$ cat src/rtl/maze_position_tracker_if.sv
// Handler/renderer-facing bundle for the maze position tracker.
// slave = tracker side (samples handler controls, drives position/status); master = handler/test side.
interface maze_position_tracker_if;
  logic       move_tick;
  logic [7:0] next_count;
  logic [7:0] begin_spot;
  logic [7:0] goal_spot;
  logic       CTRLbtn;
  logic [7:0] count;
  logic [3:0] row;
  logic [4:0] col;
  logic       game_pause;
  logic [1:0] state;
  logic [1:0] lives;
  logic [9:0] steps;
  logic [9:0] best_steps;
  logic       hit_pulse;
  logic       win_pulse;

  modport master (
    output move_tick, next_count, begin_spot, goal_spot, CTRLbtn,
    input  count, row, col, game_pause, state, lives, steps, best_steps, hit_pulse, win_pulse
  );

  modport slave (
    input  move_tick, next_count, begin_spot, goal_spot, CTRLbtn,
    output count, row, col, game_pause, state, lives, steps, best_steps, hit_pulse, win_pulse
  );
endinterface

$ cat src/rtl/maze_position_tracker.sv
// Player cell/lives/steps/best-score tracker with the play/dead/won/over FSM.
// All state updates on the CLK edge sampling move_tick; pulses last one cycle; no backpressure.
module maze_position_tracker #(
  parameter int COLS  = 18,
  parameter int CELLS = 198,
  parameter int START = 181,
  parameter int LIVES = 3
) (
  input  logic                   CLK,
  input  logic                   RESET,
  maze_position_tracker_if.slave bus
);

  typedef enum logic [1:0] {
    PLAY = 2'd0,
    DEAD = 2'd1,
    WON  = 2'd2,
    OVER = 2'd3
  } state_t;

  localparam logic [7:0] WALL     = 8'd255;
  localparam logic [9:0] STEP_MAX = 10'd1023;

  state_t     state_q, state_d;
  logic [7:0] count_q, count_d;
  logic [1:0] lives_q, lives_d;
  logic [9:0] steps_q, steps_d;
  logic [9:0] best_q, best_d;
  logic       pause_q, pause_d;
  logic       hit_q, hit_d;
  logic       win_q, win_d;
  logic [9:0] steps_inc;
  logic       nc_valid;
  logic [3:0] row_c;
  logic [4:0] col_c;

  always_ff @(posedge CLK) begin
    if (RESET) begin
      state_q <= PLAY;
      count_q <= 8'(START);
      lives_q <= 2'(LIVES);
      steps_q <= '0;
      best_q  <= STEP_MAX;
      pause_q <= 1'b1;
      hit_q   <= 1'b0;
      win_q   <= 1'b0;
    end else begin
      state_q <= state_d;
      count_q <= count_d;
      lives_q <= lives_d;
      steps_q <= steps_d;
      best_q  <= best_d;
      pause_q <= pause_d;
      hit_q   <= hit_d;
      win_q   <= win_d;
    end
  end

  always_comb begin
    state_d   = state_q;
    count_d   = count_q;
    lives_d   = lives_q;
    steps_d   = steps_q;
    best_d    = best_q;
    hit_d     = 1'b0;
    win_d     = 1'b0;
    steps_inc = (steps_q == STEP_MAX) ? STEP_MAX : steps_q + 10'd1;
    nc_valid  = (bus.next_count != WALL) && (int'(bus.next_count) < CELLS);

    if (bus.move_tick) begin
      unique case (state_q)
        PLAY: begin
          if (!nc_valid) begin
            count_d = WALL;
            hit_d   = 1'b1;
            // Last life goes straight to OVER so lives settles at zero, never wraps.
            if (lives_q <= 2'd1) begin
              lives_d = 2'd0;
              state_d = OVER;
            end else begin
              lives_d = lives_q - 2'd1;
              state_d = DEAD;
            end
          end else if (bus.next_count != count_q) begin
            count_d = bus.next_count;
            steps_d = steps_inc;
            if (bus.next_count == bus.goal_spot) begin
              state_d = WON;
              win_d   = 1'b1;
              if (steps_inc < best_q) best_d = steps_inc;
            end
          end
        end
        DEAD: begin
          if (nc_valid) begin
            count_d = bus.next_count;
            state_d = PLAY;
          end
        end
        WON, OVER: begin
          if (bus.CTRLbtn) begin
            count_d = 8'(START);
            lives_d = 2'(LIVES);
            steps_d = '0;
            state_d = PLAY;
          end
        end
        default: state_d = PLAY;
      endcase
    end

    pause_d = (state_d == PLAY) || (state_d == DEAD);
  end

  // Row/col by compare chain against multiples of COLS; the last passing compare wins.
  always_comb begin
    row_c = '0;
    col_c = '0;
    if (count_q != WALL) begin
      col_c = 5'(count_q);
      for (int r = 1; r < 16; r++) begin
        if (int'(count_q) >= r * COLS) begin
          row_c = 4'(r);
          col_c = 5'(int'(count_q) - r * COLS);
        end
      end
    end
  end

  assign bus.count      = count_q;
  assign bus.row        = row_c;
  assign bus.col        = col_c;
  assign bus.game_pause = pause_q;
  assign bus.state      = state_q;
  assign bus.lives      = lives_q;
  assign bus.steps      = steps_q;
  assign bus.best_steps = best_q;
  assign bus.hit_pulse  = hit_q;
  assign bus.win_pulse  = win_q;

endmodule
$ cat src/flat_wrapper.sv
// flat-port wrapper written by rule: the top's interface ports become plain ports
module maze_position_tracker_flat 
#(
  parameter int COLS  = 18,
  parameter int CELLS = 198,
  parameter int START = 181,
  parameter int LIVES = 3
)
  (CLK, RESET, bus_move_tick, bus_next_count, bus_begin_spot, bus_goal_spot, bus_CTRLbtn, bus_count, bus_row, bus_col, bus_game_pause, bus_state, bus_lives, bus_steps, bus_best_steps, bus_hit_pulse, bus_win_pulse);
  maze_position_tracker_if bus_i ();
  input  logic CLK;
  input  logic RESET;
  input wire logic [$bits(bus_i.move_tick)-1:0] bus_move_tick;
  input wire logic [$bits(bus_i.next_count)-1:0] bus_next_count;
  input wire logic [$bits(bus_i.begin_spot)-1:0] bus_begin_spot;
  input wire logic [$bits(bus_i.goal_spot)-1:0] bus_goal_spot;
  input wire logic [$bits(bus_i.CTRLbtn)-1:0] bus_CTRLbtn;
  output wire logic [$bits(bus_i.count)-1:0] bus_count;
  output wire logic [$bits(bus_i.row)-1:0] bus_row;
  output wire logic [$bits(bus_i.col)-1:0] bus_col;
  output wire logic [$bits(bus_i.game_pause)-1:0] bus_game_pause;
  output wire logic [$bits(bus_i.state)-1:0] bus_state;
  output wire logic [$bits(bus_i.lives)-1:0] bus_lives;
  output wire logic [$bits(bus_i.steps)-1:0] bus_steps;
  output wire logic [$bits(bus_i.best_steps)-1:0] bus_best_steps;
  output wire logic [$bits(bus_i.hit_pulse)-1:0] bus_hit_pulse;
  output wire logic [$bits(bus_i.win_pulse)-1:0] bus_win_pulse;
  assign bus_i.move_tick = bus_move_tick;
  assign bus_i.next_count = bus_next_count;
  assign bus_i.begin_spot = bus_begin_spot;
  assign bus_i.goal_spot = bus_goal_spot;
  assign bus_i.CTRLbtn = bus_CTRLbtn;
  assign bus_count = bus_i.count;
  assign bus_row = bus_i.row;
  assign bus_col = bus_i.col;
  assign bus_game_pause = bus_i.game_pause;
  assign bus_state = bus_i.state;
  assign bus_lives = bus_i.lives;
  assign bus_steps = bus_i.steps;
  assign bus_best_steps = bus_i.best_steps;
  assign bus_hit_pulse = bus_i.hit_pulse;
  assign bus_win_pulse = bus_i.win_pulse;
  maze_position_tracker #(.COLS(COLS), .CELLS(CELLS), .START(START), .LIVES(LIVES)) u_core (.CLK(CLK), .RESET(RESET), .bus(bus_i));
endmodule
$ cat config.mk
export PLATFORM = ihp-sg13g2
export DESIGN_NAME = maze_position_tracker_flat
export DESIGN_NICKNAME = d
export VERILOG_FILES = /design/src/rtl/maze_position_tracker_if.sv /design/src/rtl/maze_position_tracker.sv /design/src/flat_wrapper.sv
export SDC_FILE = /design/constraint.sdc
export NUM_CORES = 1
export LEC_CHECK = 0
export ABC_CLOCK_PERIOD_IN_PS = 2720
export BUFFER_PORTS_ARGS = -buffer_cell sg13g2_buf_4
export CORE_MARGIN = 25
export CORE_UTILIZATION = 25
export DETAILED_ROUTE_END_ITERATION = 8
export MAX_ROUTING_LAYER = Metal4
export REMOVE_ABC_BUFFERS = 1
export SLEW_MARGIN = 40
export SYNTH_ARGS = -nofsm -noshare
export SYNTH_HDL_FRONTEND = slang
export SYNTH_SLANG_ARGS = --single-unit
$ cat constraint.sdc
create_clock -name CLK -period 2.72 [get_ports CLK]
set_input_delay 0.136 -clock CLK [delete_from_list [all_inputs] [get_ports CLK]]
set_output_delay 0.136 -clock CLK [all_outputs]
set_load 0.02 [all_outputs]
==> results.json, run 1 <==
{
  "critPathKind": "flip-flop to primary output",
  "initialDrtViolationCount": 235,
  "whs_ns": 0.1139,
  "hold_viol_final": 0,
  "worst_pin_slew_ns": 0.3992,
  "antenna_found_initial": 0,
  "die_x_um": 205.5,
  "cp_data_arrival_time_ns": 1.87,
  "seqPwrFrac_pct": 50.2,
  "layout_common_cells": "buf_4 (63), o21ai_1 (54), a21oi_1 (50), buf_1 (43), nand2_1 (41)",
  "numCtsBuffers": 9,
  "dieArea_um2": 42210,
  "grt_start_max_net_pins": 9,
  "utilization_pct": 31.34,
  "dp_hpwl_mm": 12.43,
  "power_frac_comb_pct": 20.9,
  "portBuffers": 63,
  "power.density_nw_per_um2": 187.5,
  "p_int_uw": 1049,
  "cts_tree": "built",
  "synth_cell_type_count": 33,
  "avgViaCountPerCell": 6.108,
  "grt_pass1_wl_mm": 23.72,
  "core_area_um2": 23370,
  "drt_pre_antenna_iters": 4,
  "fin_nets": 610,
  "die_h_um": 205.5,
  "synth_area_per_cell_um2": 12.80,
  "finalSetupViolCount": 0,
  "critPathRequiredTime_ns": 2.58,
  "syn_inst": 472,
  "tap_cells": 0,
  "drv_cap": 0,
  "finalClockSkew_ns": 0.004115,
  "slew_headroom_pct": 84.08,
  "crit_fanout": 8,
  "yosysSeqAreaShare_pct": 28.38,
  "dp_slack_ns": 0.7812,
  "nFillCells": 1615,
  "critPathLaunchType": "flip-flop",
  "clock_sinks": 35,
  "endpoint_kind": "primary output",
  "period_share_pct": 73.57,
  "post_drt_wl_per_cell_um": 25.87,
  "switching_share_pct": 23.58,
  "setup_ws_ns": 0.7188,
  "n_antenna_cell": 0,
  "ioPinCount": 72,
  "cts-resized-gates": 0,
  "fanout_violations": 0,
  "grtUsageTotal_pct": 6.705,
  "p_leak_uw": 1.032,
  "cts_hold_buf": 0,
  "cts_root_buf": "buf_8",
  "rsz0062_at_grt": "false",
  "place_congestion": 0.6559,
  "num_vias": 3573,
  "yosys_warnings": 1,
  "drv_slew": 0,
  "clock.fmax_ghz": 0.4997,
  "layout_commonest_cell": "buf_4",
  "min_period_ns": 2.001,
  "clkTransAtPathRegs_ns": 0.03,
  "grt.overflow.total": 0,
  "drc": 0,
  "cts_setup_buffers": 0,
  "syn2layout_area_growth_pct": 21.23,
  "drtAntennaViolNets": 0,
  "num_rows": 40,
  "cts_buffer_depth": 2,
  "syn_area_um2": 6042,
  "grt_pass1_vias": 3660,
  "insertion_delay_ns": 0.17,
  "clockPowerShare_pct": 28.9,
  "p_sw_uw": 323.9,
  "fin_tns_setup_ns": 0,
  "totalWireLength_mm": 15.14,
  "hp-class": "primary input to flip-flop",
  "outcome": "finished clean",
  "drive_gt1_share_pct": 12.65,
  "htree_levels": 3,
  "peakVddDrop_mv": 4.327,
  "start_util_pct": 25.85,
  "synth-seq-cells": 35
}
-- synthesized netlist by cell type (all sizes together) --
cell type | n | area, um2
o21ai | 54 | 489.9
a21oi | 51 | 468.1
buf | 41 | 430.0
nand2 | 41 | 297.6
nor2 | 38 | 275.8
dfrbpq | 35 | 1715
inv | 25 | 136.1
mux2 | 18 | 326.6
nor3 | 17 | 161.5
nand3 | 16 | 145.2
or2 | 15 | 136.1
a22oi | 14 | 151.9
a21o | 13 | 165.1
and2 | 13 | 117.9
xnor2 | 12 | 174.2
xor2 | 10 | 145.2
nor4 | 9 | 97.98
a221oi | 8 | 116.1
nand2b | 8 | 72.58
nand4 | 8 | 87.09
nor2b | 7 | 63.50
or3 | 6 | 76.20
and3 | 5 | 63.50
and4 | 2 | 29.03
nand3b | 2 | 25.40
or4 | 2 | 29.03
mux4 | 1 | 38.10
tiehi | 1 | 7.258
-- registers in the layout, summed over array words and instances (netlist names) --
signal                 count
u_core.bus.best_steps     10
u_core.bus.steps          10
u_core.bus.count           8
u_core.bus.lives           2
u_core.bus.state           2
u_core.bus.game_pause      1
u_core.bus.hit_pulse       1
u_core.bus.win_pulse       1
-- cell families after synthesis --
logic type | share of synthesized area (%)
other | 0.1201
buffers and inverters | 9.370
flip-flops | 28.38
XOR/XNOR | 5.286
AO/OA/AOI/OAI | 23.03
multiplexers | 6.037
AND/OR/NAND/NOR | 27.78
-- routing by layer --
layer	track usage (%)	vias to the layer above	routed length [um]
Metal1	-	1866	-
Metal2	11.39	1630	7357
Metal3	8.229	77	7263
Metal4	0.07325	0	514
Metal5	-	-	0
-- through the flow --
step	instance area [um2]	power, uW	std cells
after floorplan	5859	859.2	465
after global placement	7085	981.3	571
after detailed placement	7085	981.2	571
after CTS	7325	1383	585
after global routing	7325	1435	585
final	7325	1374	585
-- layout make-up --
type	count	area, um2	share of cell area (%)
clock buffer	9	212.3	2.898
clock inverter	5	27.22	0.3716
inverter	25	136.1	1.858
multi-input combinational	370	3754	51.25
sequential	35	1715	23.41
tie	35	254.0	3.468
timing repair buffer	106	1227	16.75
-- critical path, stage by stage (launching register included) --
cell and delay, ns:
dfrbpq_1 0.30, buf_1 0.20, and2_1 0.20, a21o_1 0.17, a21oi_1 0.17, mux2_1 0.17
a221oi_1 0.15, o21ai_1 0.10, a22oi_1 0.11, buf_4 0.13
-- power groups by stage --
stage	combinational, uW	sequential, uW	clock, uW
after CTS	288	689	406
after global placement	287	694	0
after floorplan	146	713	0
after detailed placement	287	694	0
after global routing	317	690	428
final	287	689	397
-- final timing paths --
check / from / to / slack (ns) / cells past startpoint
worst min register to register: u_core.bus.count[1]$_SDFFE_PP0P_ / u_core.bus.count[1]$_SDFFE_PP0P_ / 0.31 / 2
worst max register to register: u_core.bus.steps[1]$_SDFFE_PP0P_ / u_core.bus.best_steps[2]$_SDFFE_PP1P_ / 0.76 / 9
worst min-delay path: RESET / u_core.bus.steps[0]$_SDFFE_PP0P_ / 0.11 / 2
worst max-delay path: u_core.bus.count[3]$_SDFFE_PP0P_ / bus_col[3] / 0.72 / 9
Note: power is estimated with default switching activity, not from simulation.
==> run 2: changes to the inputs <==
- ABC_AREA: default -> 1
- ABC_CLOCK_PERIOD_IN_PS: 2720 -> 1800
- clock period: 2.72 -> 1.8 ns (I/O delays scaled with it)
==> run 2 against run 1 <==
Critical path depth up 4. Power up 58%. Register-to-register slack worse by 0.66 ns. Design area down 5.0%. Non-clock buffer count up 17. Combinational power up 80%.
==> results.json, run 2 <==
{
  "die_h_um": 191.4,
  "yosys.area.top_type": "dfrbpq_1",
  "p_leak_uw": 0.8234,
  "utilization_pct": 35.38,
  "grt_pass1_vias": 3096,
  "post_drt_wl_per_cell_um": 22.80,
  "dieArea_um2": 36650,
  "htree_levels": 3,
  "cp_data_arrival_time_ns": 1.67,
  "n_antenna_cell": 0,
  "critPathLaunchType": "flip-flop",
  "hold_viol_final": 0,
  "p_sw_uw": 543.1,
  "dp.cells": 544,
  "portBuffers": 63,
  "grt_pass1_wl_mm": 19.86,
  "core_area_um2": 19670,
  "yosys_warnings": 1,
  "synth_area_per_cell_um2": 11.88,
  "grt.overflow.total": 0,
  "drive_gt1_share_pct": 23.83,
  "syn_area_um2": 5000,
  "cts_buffer_depth": 2,
  "placed_area_um2": 6358,
  "cts_root_buf": "buf_8",
  "yosysSeqAreaShare_pct": 34.29,
  "clock.fmax_ghz": 0.5670,
  "crit_fanout": 6,
  "fin_nets": 604,
  "drc": 0,
  "tap_cells": 0,
  "initialDrtViolationCount": 172,
  "drtAntennaViolNets": 0,
  "syn2layout_area_growth_pct": 39.19,
  "die_x_um": 191.4,
  "hp-class": "primary input to flip-flop",
  "peakVddDrop_mv": 2.798,
  "post-synth-top-count-cell": "nand2_1",
  "clockPowerShare_pct": 27.7,
  "syn_inst": 421,
  "ys_top_cells_by_area": "dfrbpq_1 (34%), a21oi_1 (12%), nand2_1 (11%)",
  "antenna_found_initial": 0,
  "numCtsBuffers": 9,
  "layout_common_cells": "buf_4 (65), a21oi_1 (60), inv_1 (58), nand2_1 (52), buf_1 (46)",
  "clkTransAtPathRegs_ns": 0.03,
  "clock_sinks": 35,
  "totalWireLength_mm": 13.20,
  "drv_slew": 0,
  "fanout_violations": 0,
  "synth-seq-cells": 35,
  "drt_pre_antenna_iters": 4,
  "p_int_uw": 1632,
  "num_rows": 37,
  "power.density_nw_per_um2": 312.7,
  "worst_pin_slew_ns": 0.2787,
  "ioPinCount": 72,
  "ys.flop_type": "dfrbpq_1",
  "layout_commonest_cell": "buf_4",
  "dp_hpwl_mm": 10.78,
  "yosys-top-cells-count": "nand2_1 (75), a21oi_1 (64), inv_1 (56)",
  "avgViaCountPerCell": 5.516,
  "power_frac_comb_pct": 23.8,
  "rsz0062_at_grt": "true",
  "synth_cell_type_count": 27,
  "design_area_um2": 6960,
  "period_share_pct": 97.99,
  "power_uw": 2176,
  "slew_headroom_pct": 88.88,
  "critPathRequiredTime_ns": 1.71,
  "min_period_ns": 1.764,
  "synth_top_area_share_pct": 34.29,
  "finalClockSkew_ns": 0.002026,
  "layout.cells.non_filler": 579,
  "cts_tree": "built",
  "seqPwrFrac_pct": 48.5,
  "finalSetupViolCount": 0,
  "switching_share_pct": 24.96,
  "grtUsageTotal_pct": 6.493,
  "place_congestion": 0.6633,
  "fin_tns_setup_ns": 0,
  "num_vias": 3194,
  "endpoint_kind": "primary output",
  "start_util_pct": 25.42,
  "insertion_delay_ns": 0.17,
  "critPathKind": "flip-flop to primary output",
  "grt_start_max_net_pins": 9,
  "drv_cap": 0,
  "outcome": "finished clean"
}
## run 2: cell count changes after synthesis, sizes merged, moves of 14 or more
cell,change
nand2,+39
or2,-14
a21oi,+14
buf,-28
o21ai,-22
inv,+32
mux2,-18
## run 2: metrics by stage
step	hold WS, ns	setup WS, ns
5_1_grt	0.07061	-0.1153
3_3_place_gp	0.2496	0.08818
6_report	0.07366	0.03620
4_1_cts	0.06971	0.002174
2_1_floorplan	0.1427	-0.07801
3_5_place_dp	0.2534	0.04667
## run 2: routing by layer
| layer | wire [um] | vias to the layer above | track usage, % |
|---|---|---|---|
| Metal4 | 469 | 0 | 0.06118 |
| Metal3 | 5965 | 93 | 7.568 |
| Metal5 | 0 | - | - |
| Metal1 | - | 1688 | - |
| Metal2 | 6766 | 1413 | 11.54 |
## run 2: repair_timing
action / 4_1_cts / 5_1_grt
pin swaps: 1 / 20
resized for setup: 13 / 43
setup endpoints to repair: 3 / 18
hold buffers: 0 / 0
gates cloned: 0 / 0
setup buffers: 1 / 20
## run 2: cells by family (layout without fill, tap and decap cells)
logic type	count (synthesis)	count (layout)	synth area share (%)
compound gates	109	109	20.53
xor+xnor	26	26	7.548
buf+inv	70	194	8.346
flops	35	35	34.29
other cells	1	35	0.1451
simple gates	180	180	29.14
## run 2: worst max-delay path, cell delays in order, from the launching register on
cell	delay (ns)
dfrbpq_1	0.19
buf_2	0.13
inv_1	0.09
nand4_1	0.13
o21ai_1	0.16
inv_1	0.11
nor2_2	0.09
a21oi_1	0.05
a21oi_1	0.10
nand2b_1	0.10
nand2_1	0.08
xnor2_1	0.10
nor2_1	0.07
buf_4	0.11
## run 2: worst paths after layout
| path | start | endpoint | slack (ns) | cells past startpoint |
|---|---|---|---|---|
| min reg2reg | u_core.bus.lives[1]$_SDFFE_PP1P_ | u_core.bus.lives[1]$_SDFFE_PP1P_ | 0.33 | 2 |
| min | RESET | u_core.bus.state[0]$_SDFF_PP0_ | 0.07 | 2 |
| max | u_core.bus.count[6]$_SDFFE_PP0P_ | bus_col[1] | 0.04 | 13 |
| max reg2reg | u_core.bus.steps[0]$_SDFFE_PP0P_ | u_core.bus.best_steps[6]$_SDFFE_PP1P_ | 0.10 | 19 |
## run 2: power by group through the flow
stage,sequential (uW),clock (uW),combinational [uW]
after floorplan,1080,0,240
after global placement,1060,0,464
after detailed placement,1060,0,471
after CTS,1060,620,478
after global routing,1060,652,567
final,1060,603,517
## run 2: cell type report
| class | count | area, um2 |
|---|---|---|
| clock buffers | 9 | 212.3 |
| clock inverters | 5 | 27.22 |
| fillers | 1340 | 12710 |
| inverters | 57 | 321.1 |
| multi-input cells | 315 | 2988 |
| flip-flops and latches | 35 | 1727 |
| tie cells | 35 | 254.0 |
| repair buffers | 123 | 1430 |
==> run 3: changes to the inputs <==
- BUFFER_PORTS_ARGS: -buffer_cell sg13g2_buf_4 -> default
- DONT_BUFFER_PORTS: default -> 1
- GPL_TIMING_DRIVEN: default -> 0
==> run 3 against run 2 <==
The flow now finishes with violations (negative setup slack). Sequential power about the same. Global-route usage up 0.31 points. Design area down 8.9%. Sequential cell count unchanged. Largest power group unchanged.
==> results.json, run 3 (same netlist as run 2, synthesis figures left out) <==
{
  "setup_ws_ns": -0.08594,
  "slew_headroom_pct": 86.58,
  "endpoint_kind": "flip-flop",
  "fin_tns_setup_ns": -0.7203,
  "die_h_um": 191.4,
  "drc": 0,
  "p_int_uw": 1578,
  "dp.cells": 461,
  "die_x_um": 191.4,
  "start_util_pct": 25.42,
  "tap_cells": 0,
  "grt_pass1_vias": 2866,
  "cts_tree": "built",
  "fanout_violations": 0,
  "num_vias": 3112,
  "htree_levels": 3,
  "switching_share_pct": 25.68,
  "nFillCells": 1349,
  "crit_family": "simple AND/OR/NAND/NOR gates",
  "post_drt_wl_per_cell_um": 26.80,
  "layout_common_cells": "inv_1 (55), a21oi_1 (53), nand2_1 (51), buf_1 (40), tiehi (35)",
  "initialDrtViolationCount": 200,
  "drt_pre_antenna_iters": 5,
  "timing.rr.start": "u_core.bus.steps[0]$_SDFFE_PP0P_",
  "finalClockSkew_ns": 0.003554,
  "critPathMostFrequentCell": "nand2_2",
  "power.density_nw_per_um2": 335.1,
  "violations": "negative setup slack",
  "peakVddDrop_mv": 2.189,
  "clock.fmax_ghz": 0.5302,
  "clockPowerShare_pct": 28.5,
  "grt_start_max_net_pins": 14,
  "portBuffers": 0,
  "crit_path_max_incr_delay_ns": 0.25,
  "n_antenna_cell": 0,
  "crit_fanout": 8,
  "antenna_found_initial": 0,
  "place_congestion": 0.6878,
  "path_cells": "nand2_2 -> nor3_2 -> nand3_1 -> nor2b_2 -> nand3_1 -> buf_2 -> buf_8 -> nand3_1 -> nand3_1 -> nand2_1 -> nand2_2 -> nand2_2 -> nand2_2 -> nand2_2 -> nand2_2 -> nand2_2 -> nand2_2 -> buf_8 -> nand2_2 -> buf_8 -> nand2_1 -> nand3_1",
  "path_buf_inv": 4,
  "outcome": "complete, but fails checks",
  "cts_root_buf": "buf_8",
  "hold_depth": 2,
  "clock_sinks": 35,
  "hp-class": "primary input to flip-flop",
  "seqPwrFrac_pct": 50.5,
  "drv_slew": 0,
  "rsz0062_at_grt": "true",
  "clkTransAtPathRegs_ns": 0.03,
  "grtUsageTotal_pct": 6.806,
  "grt_pass1_wl_mm": 20.23,
  "grt.overflow.total": 0,
  "fin_nets": 544,
  "dieArea_um2": 36650,
  "num_rows": 37,
  "hp-start": "RESET",
  "dp_hpwl_mm": 10.45,
  "finalSetupViolCount": 10,
  "critPathRequiredTime_ns": 1.85,
  "layout.cells.non_filler": 519,
  "numCtsBuffers": 9,
  "drv_cap": 0,
  "hold_viol_final": 0,
  "critPathLaunchType": "flip-flop",
  "r2r_end": "u_core.bus.best_steps[7]$_SDFFE_PP1P_",
  "insertion_delay_ns": 0.17,
  "crit_path_top_delay_cell": "dfrbpq_2",
  "cts_buffer_depth": 2,
  "avgViaCountPerCell": 5.996,
  "min_period_ns": 1.886,
  "worstSetupStartpoint": "u_core.bus.steps[0]$_SDFFE_PP0P_",
  "p_sw_uw": 545.7,
  "drive_gt1_share_pct": 19.27,
  "drtAntennaViolNets": 0,
  "ioPinCount": 72,
  "reg2reg_slack_ns": -0.09,
  "critPathKind": "flip-flop to flip-flop",
  "holdPathEnd": "u_core.bus.count[7]$_SDFFE_PP1P_",
  "worst_r2r_path_depth": 22,
  "utilization_pct": 32.23,
  "dp_slack_ns": -0.5651,
  "layout_commonest_cell": "inv_1",
  "syn2layout_area_growth_pct": 26.78,
  "period_share_pct": 104.8,
  "cp_data_arrival_time_ns": 1.93,
  "worst_pin_slew_ns": 0.3365,
  "power_uw": 2125,
  "totalWireLength_mm": 13.91,
  "core_area_um2": 19670,
  "power_frac_comb_pct": 21.0,
  "p_leak_uw": 0.8587
}
run 3: cell count changes in the layout (fill, tap and decap cells not counted), sizes merged:
cell | before | now
buf | 132 | 70
dlygate4sd3 | 0 | 2
run 3: power groups by stage:
stage | sequential, uW | clock (uW) | combinational [uW]
detailed placement | 1070 | 0 | 334
finish | 1070 | 605 | 447
floorplan | 1080 | 0 | 240
CTS | 1070 | 622 | 372
global placement | 1100 | 0 | 294
global route | 1080 | 658 | 487
run 3: what timing repair did:
| action | in CTS | in global routing |
|---|---|---|
| endpoints found under the setup margin | 34 | 25 |
| hold buffers | 2 | 0 |
| resized for setup | 54 | 50 |
| setup buffers | 19 | 23 |
| pin swaps | 8 | 29 |
| endpoints found under the hold margin | 13 | 0 |
run 3: stage by stage:
step | area (um2) | hold WS [ns]
after detailed placement | 5284 | 0.1570
after CTS | 5929 | 0.02302
after global placement | 5146 | 0.1595
after global routing | 6340 | 0.02313
after floorplan | 5146 | 0.1427
final | 6340 | 0.02745
run 3: metal layers:
| metal | GRT usage, % | share of wire, % | routed length [um] | vias up |
|---|---|---|---|---|
| Metal1 | - | - | - | 1570 |
| Metal2 | 12.16 | 52 | 7178 | 1410 |
| Metal3 | 7.929 | 44 | 6115 | 132 |
| Metal4 | 0 | 4.4 | 615 | 0 |
| Metal5 | - | 0 | 0 | - |
run 3: worst max-delay path by stage:
stage | end | slack (ns) | cells past startpoint
after global routing | u_core.bus.best_steps[7]$_SDFFE_PP1P_ | -0.26 | 22
after global placement | u_core.bus.best_steps[8]$_SDFFE_PP1P_ | -0.47 | 18
final | u_core.bus.best_steps[7]$_SDFFE_PP1P_ | -0.09 | 22
after detailed placement | u_core.bus.best_steps[1]$_SDFFE_PP1P_ | -0.57 | 22
after floorplan | u_core.bus.best_steps[1]$_SDFFE_PP1P_ | -0.08 | 18
after CTS | u_core.bus.best_steps[4]$_SDFFE_PP1P_ | -0.05 | 22
run 3: area by class of cell:
| class | count | area (um2) | share of cell area [%] |
|---|---|---|---|
| clock buffer | 9 | 212.3 | 3.349 |
| clock inverter | 5 | 27.22 | 0.4293 |
| inverter | 57 | 333.9 | 5.266 |
| multi-input combinational | 315 | 3045 | 48.03 |
| sequential | 35 | 1733 | 27.33 |
| tie | 35 | 254.0 | 4.007 |
| timing repair buffer | 63 | 734.8 | 11.59 |
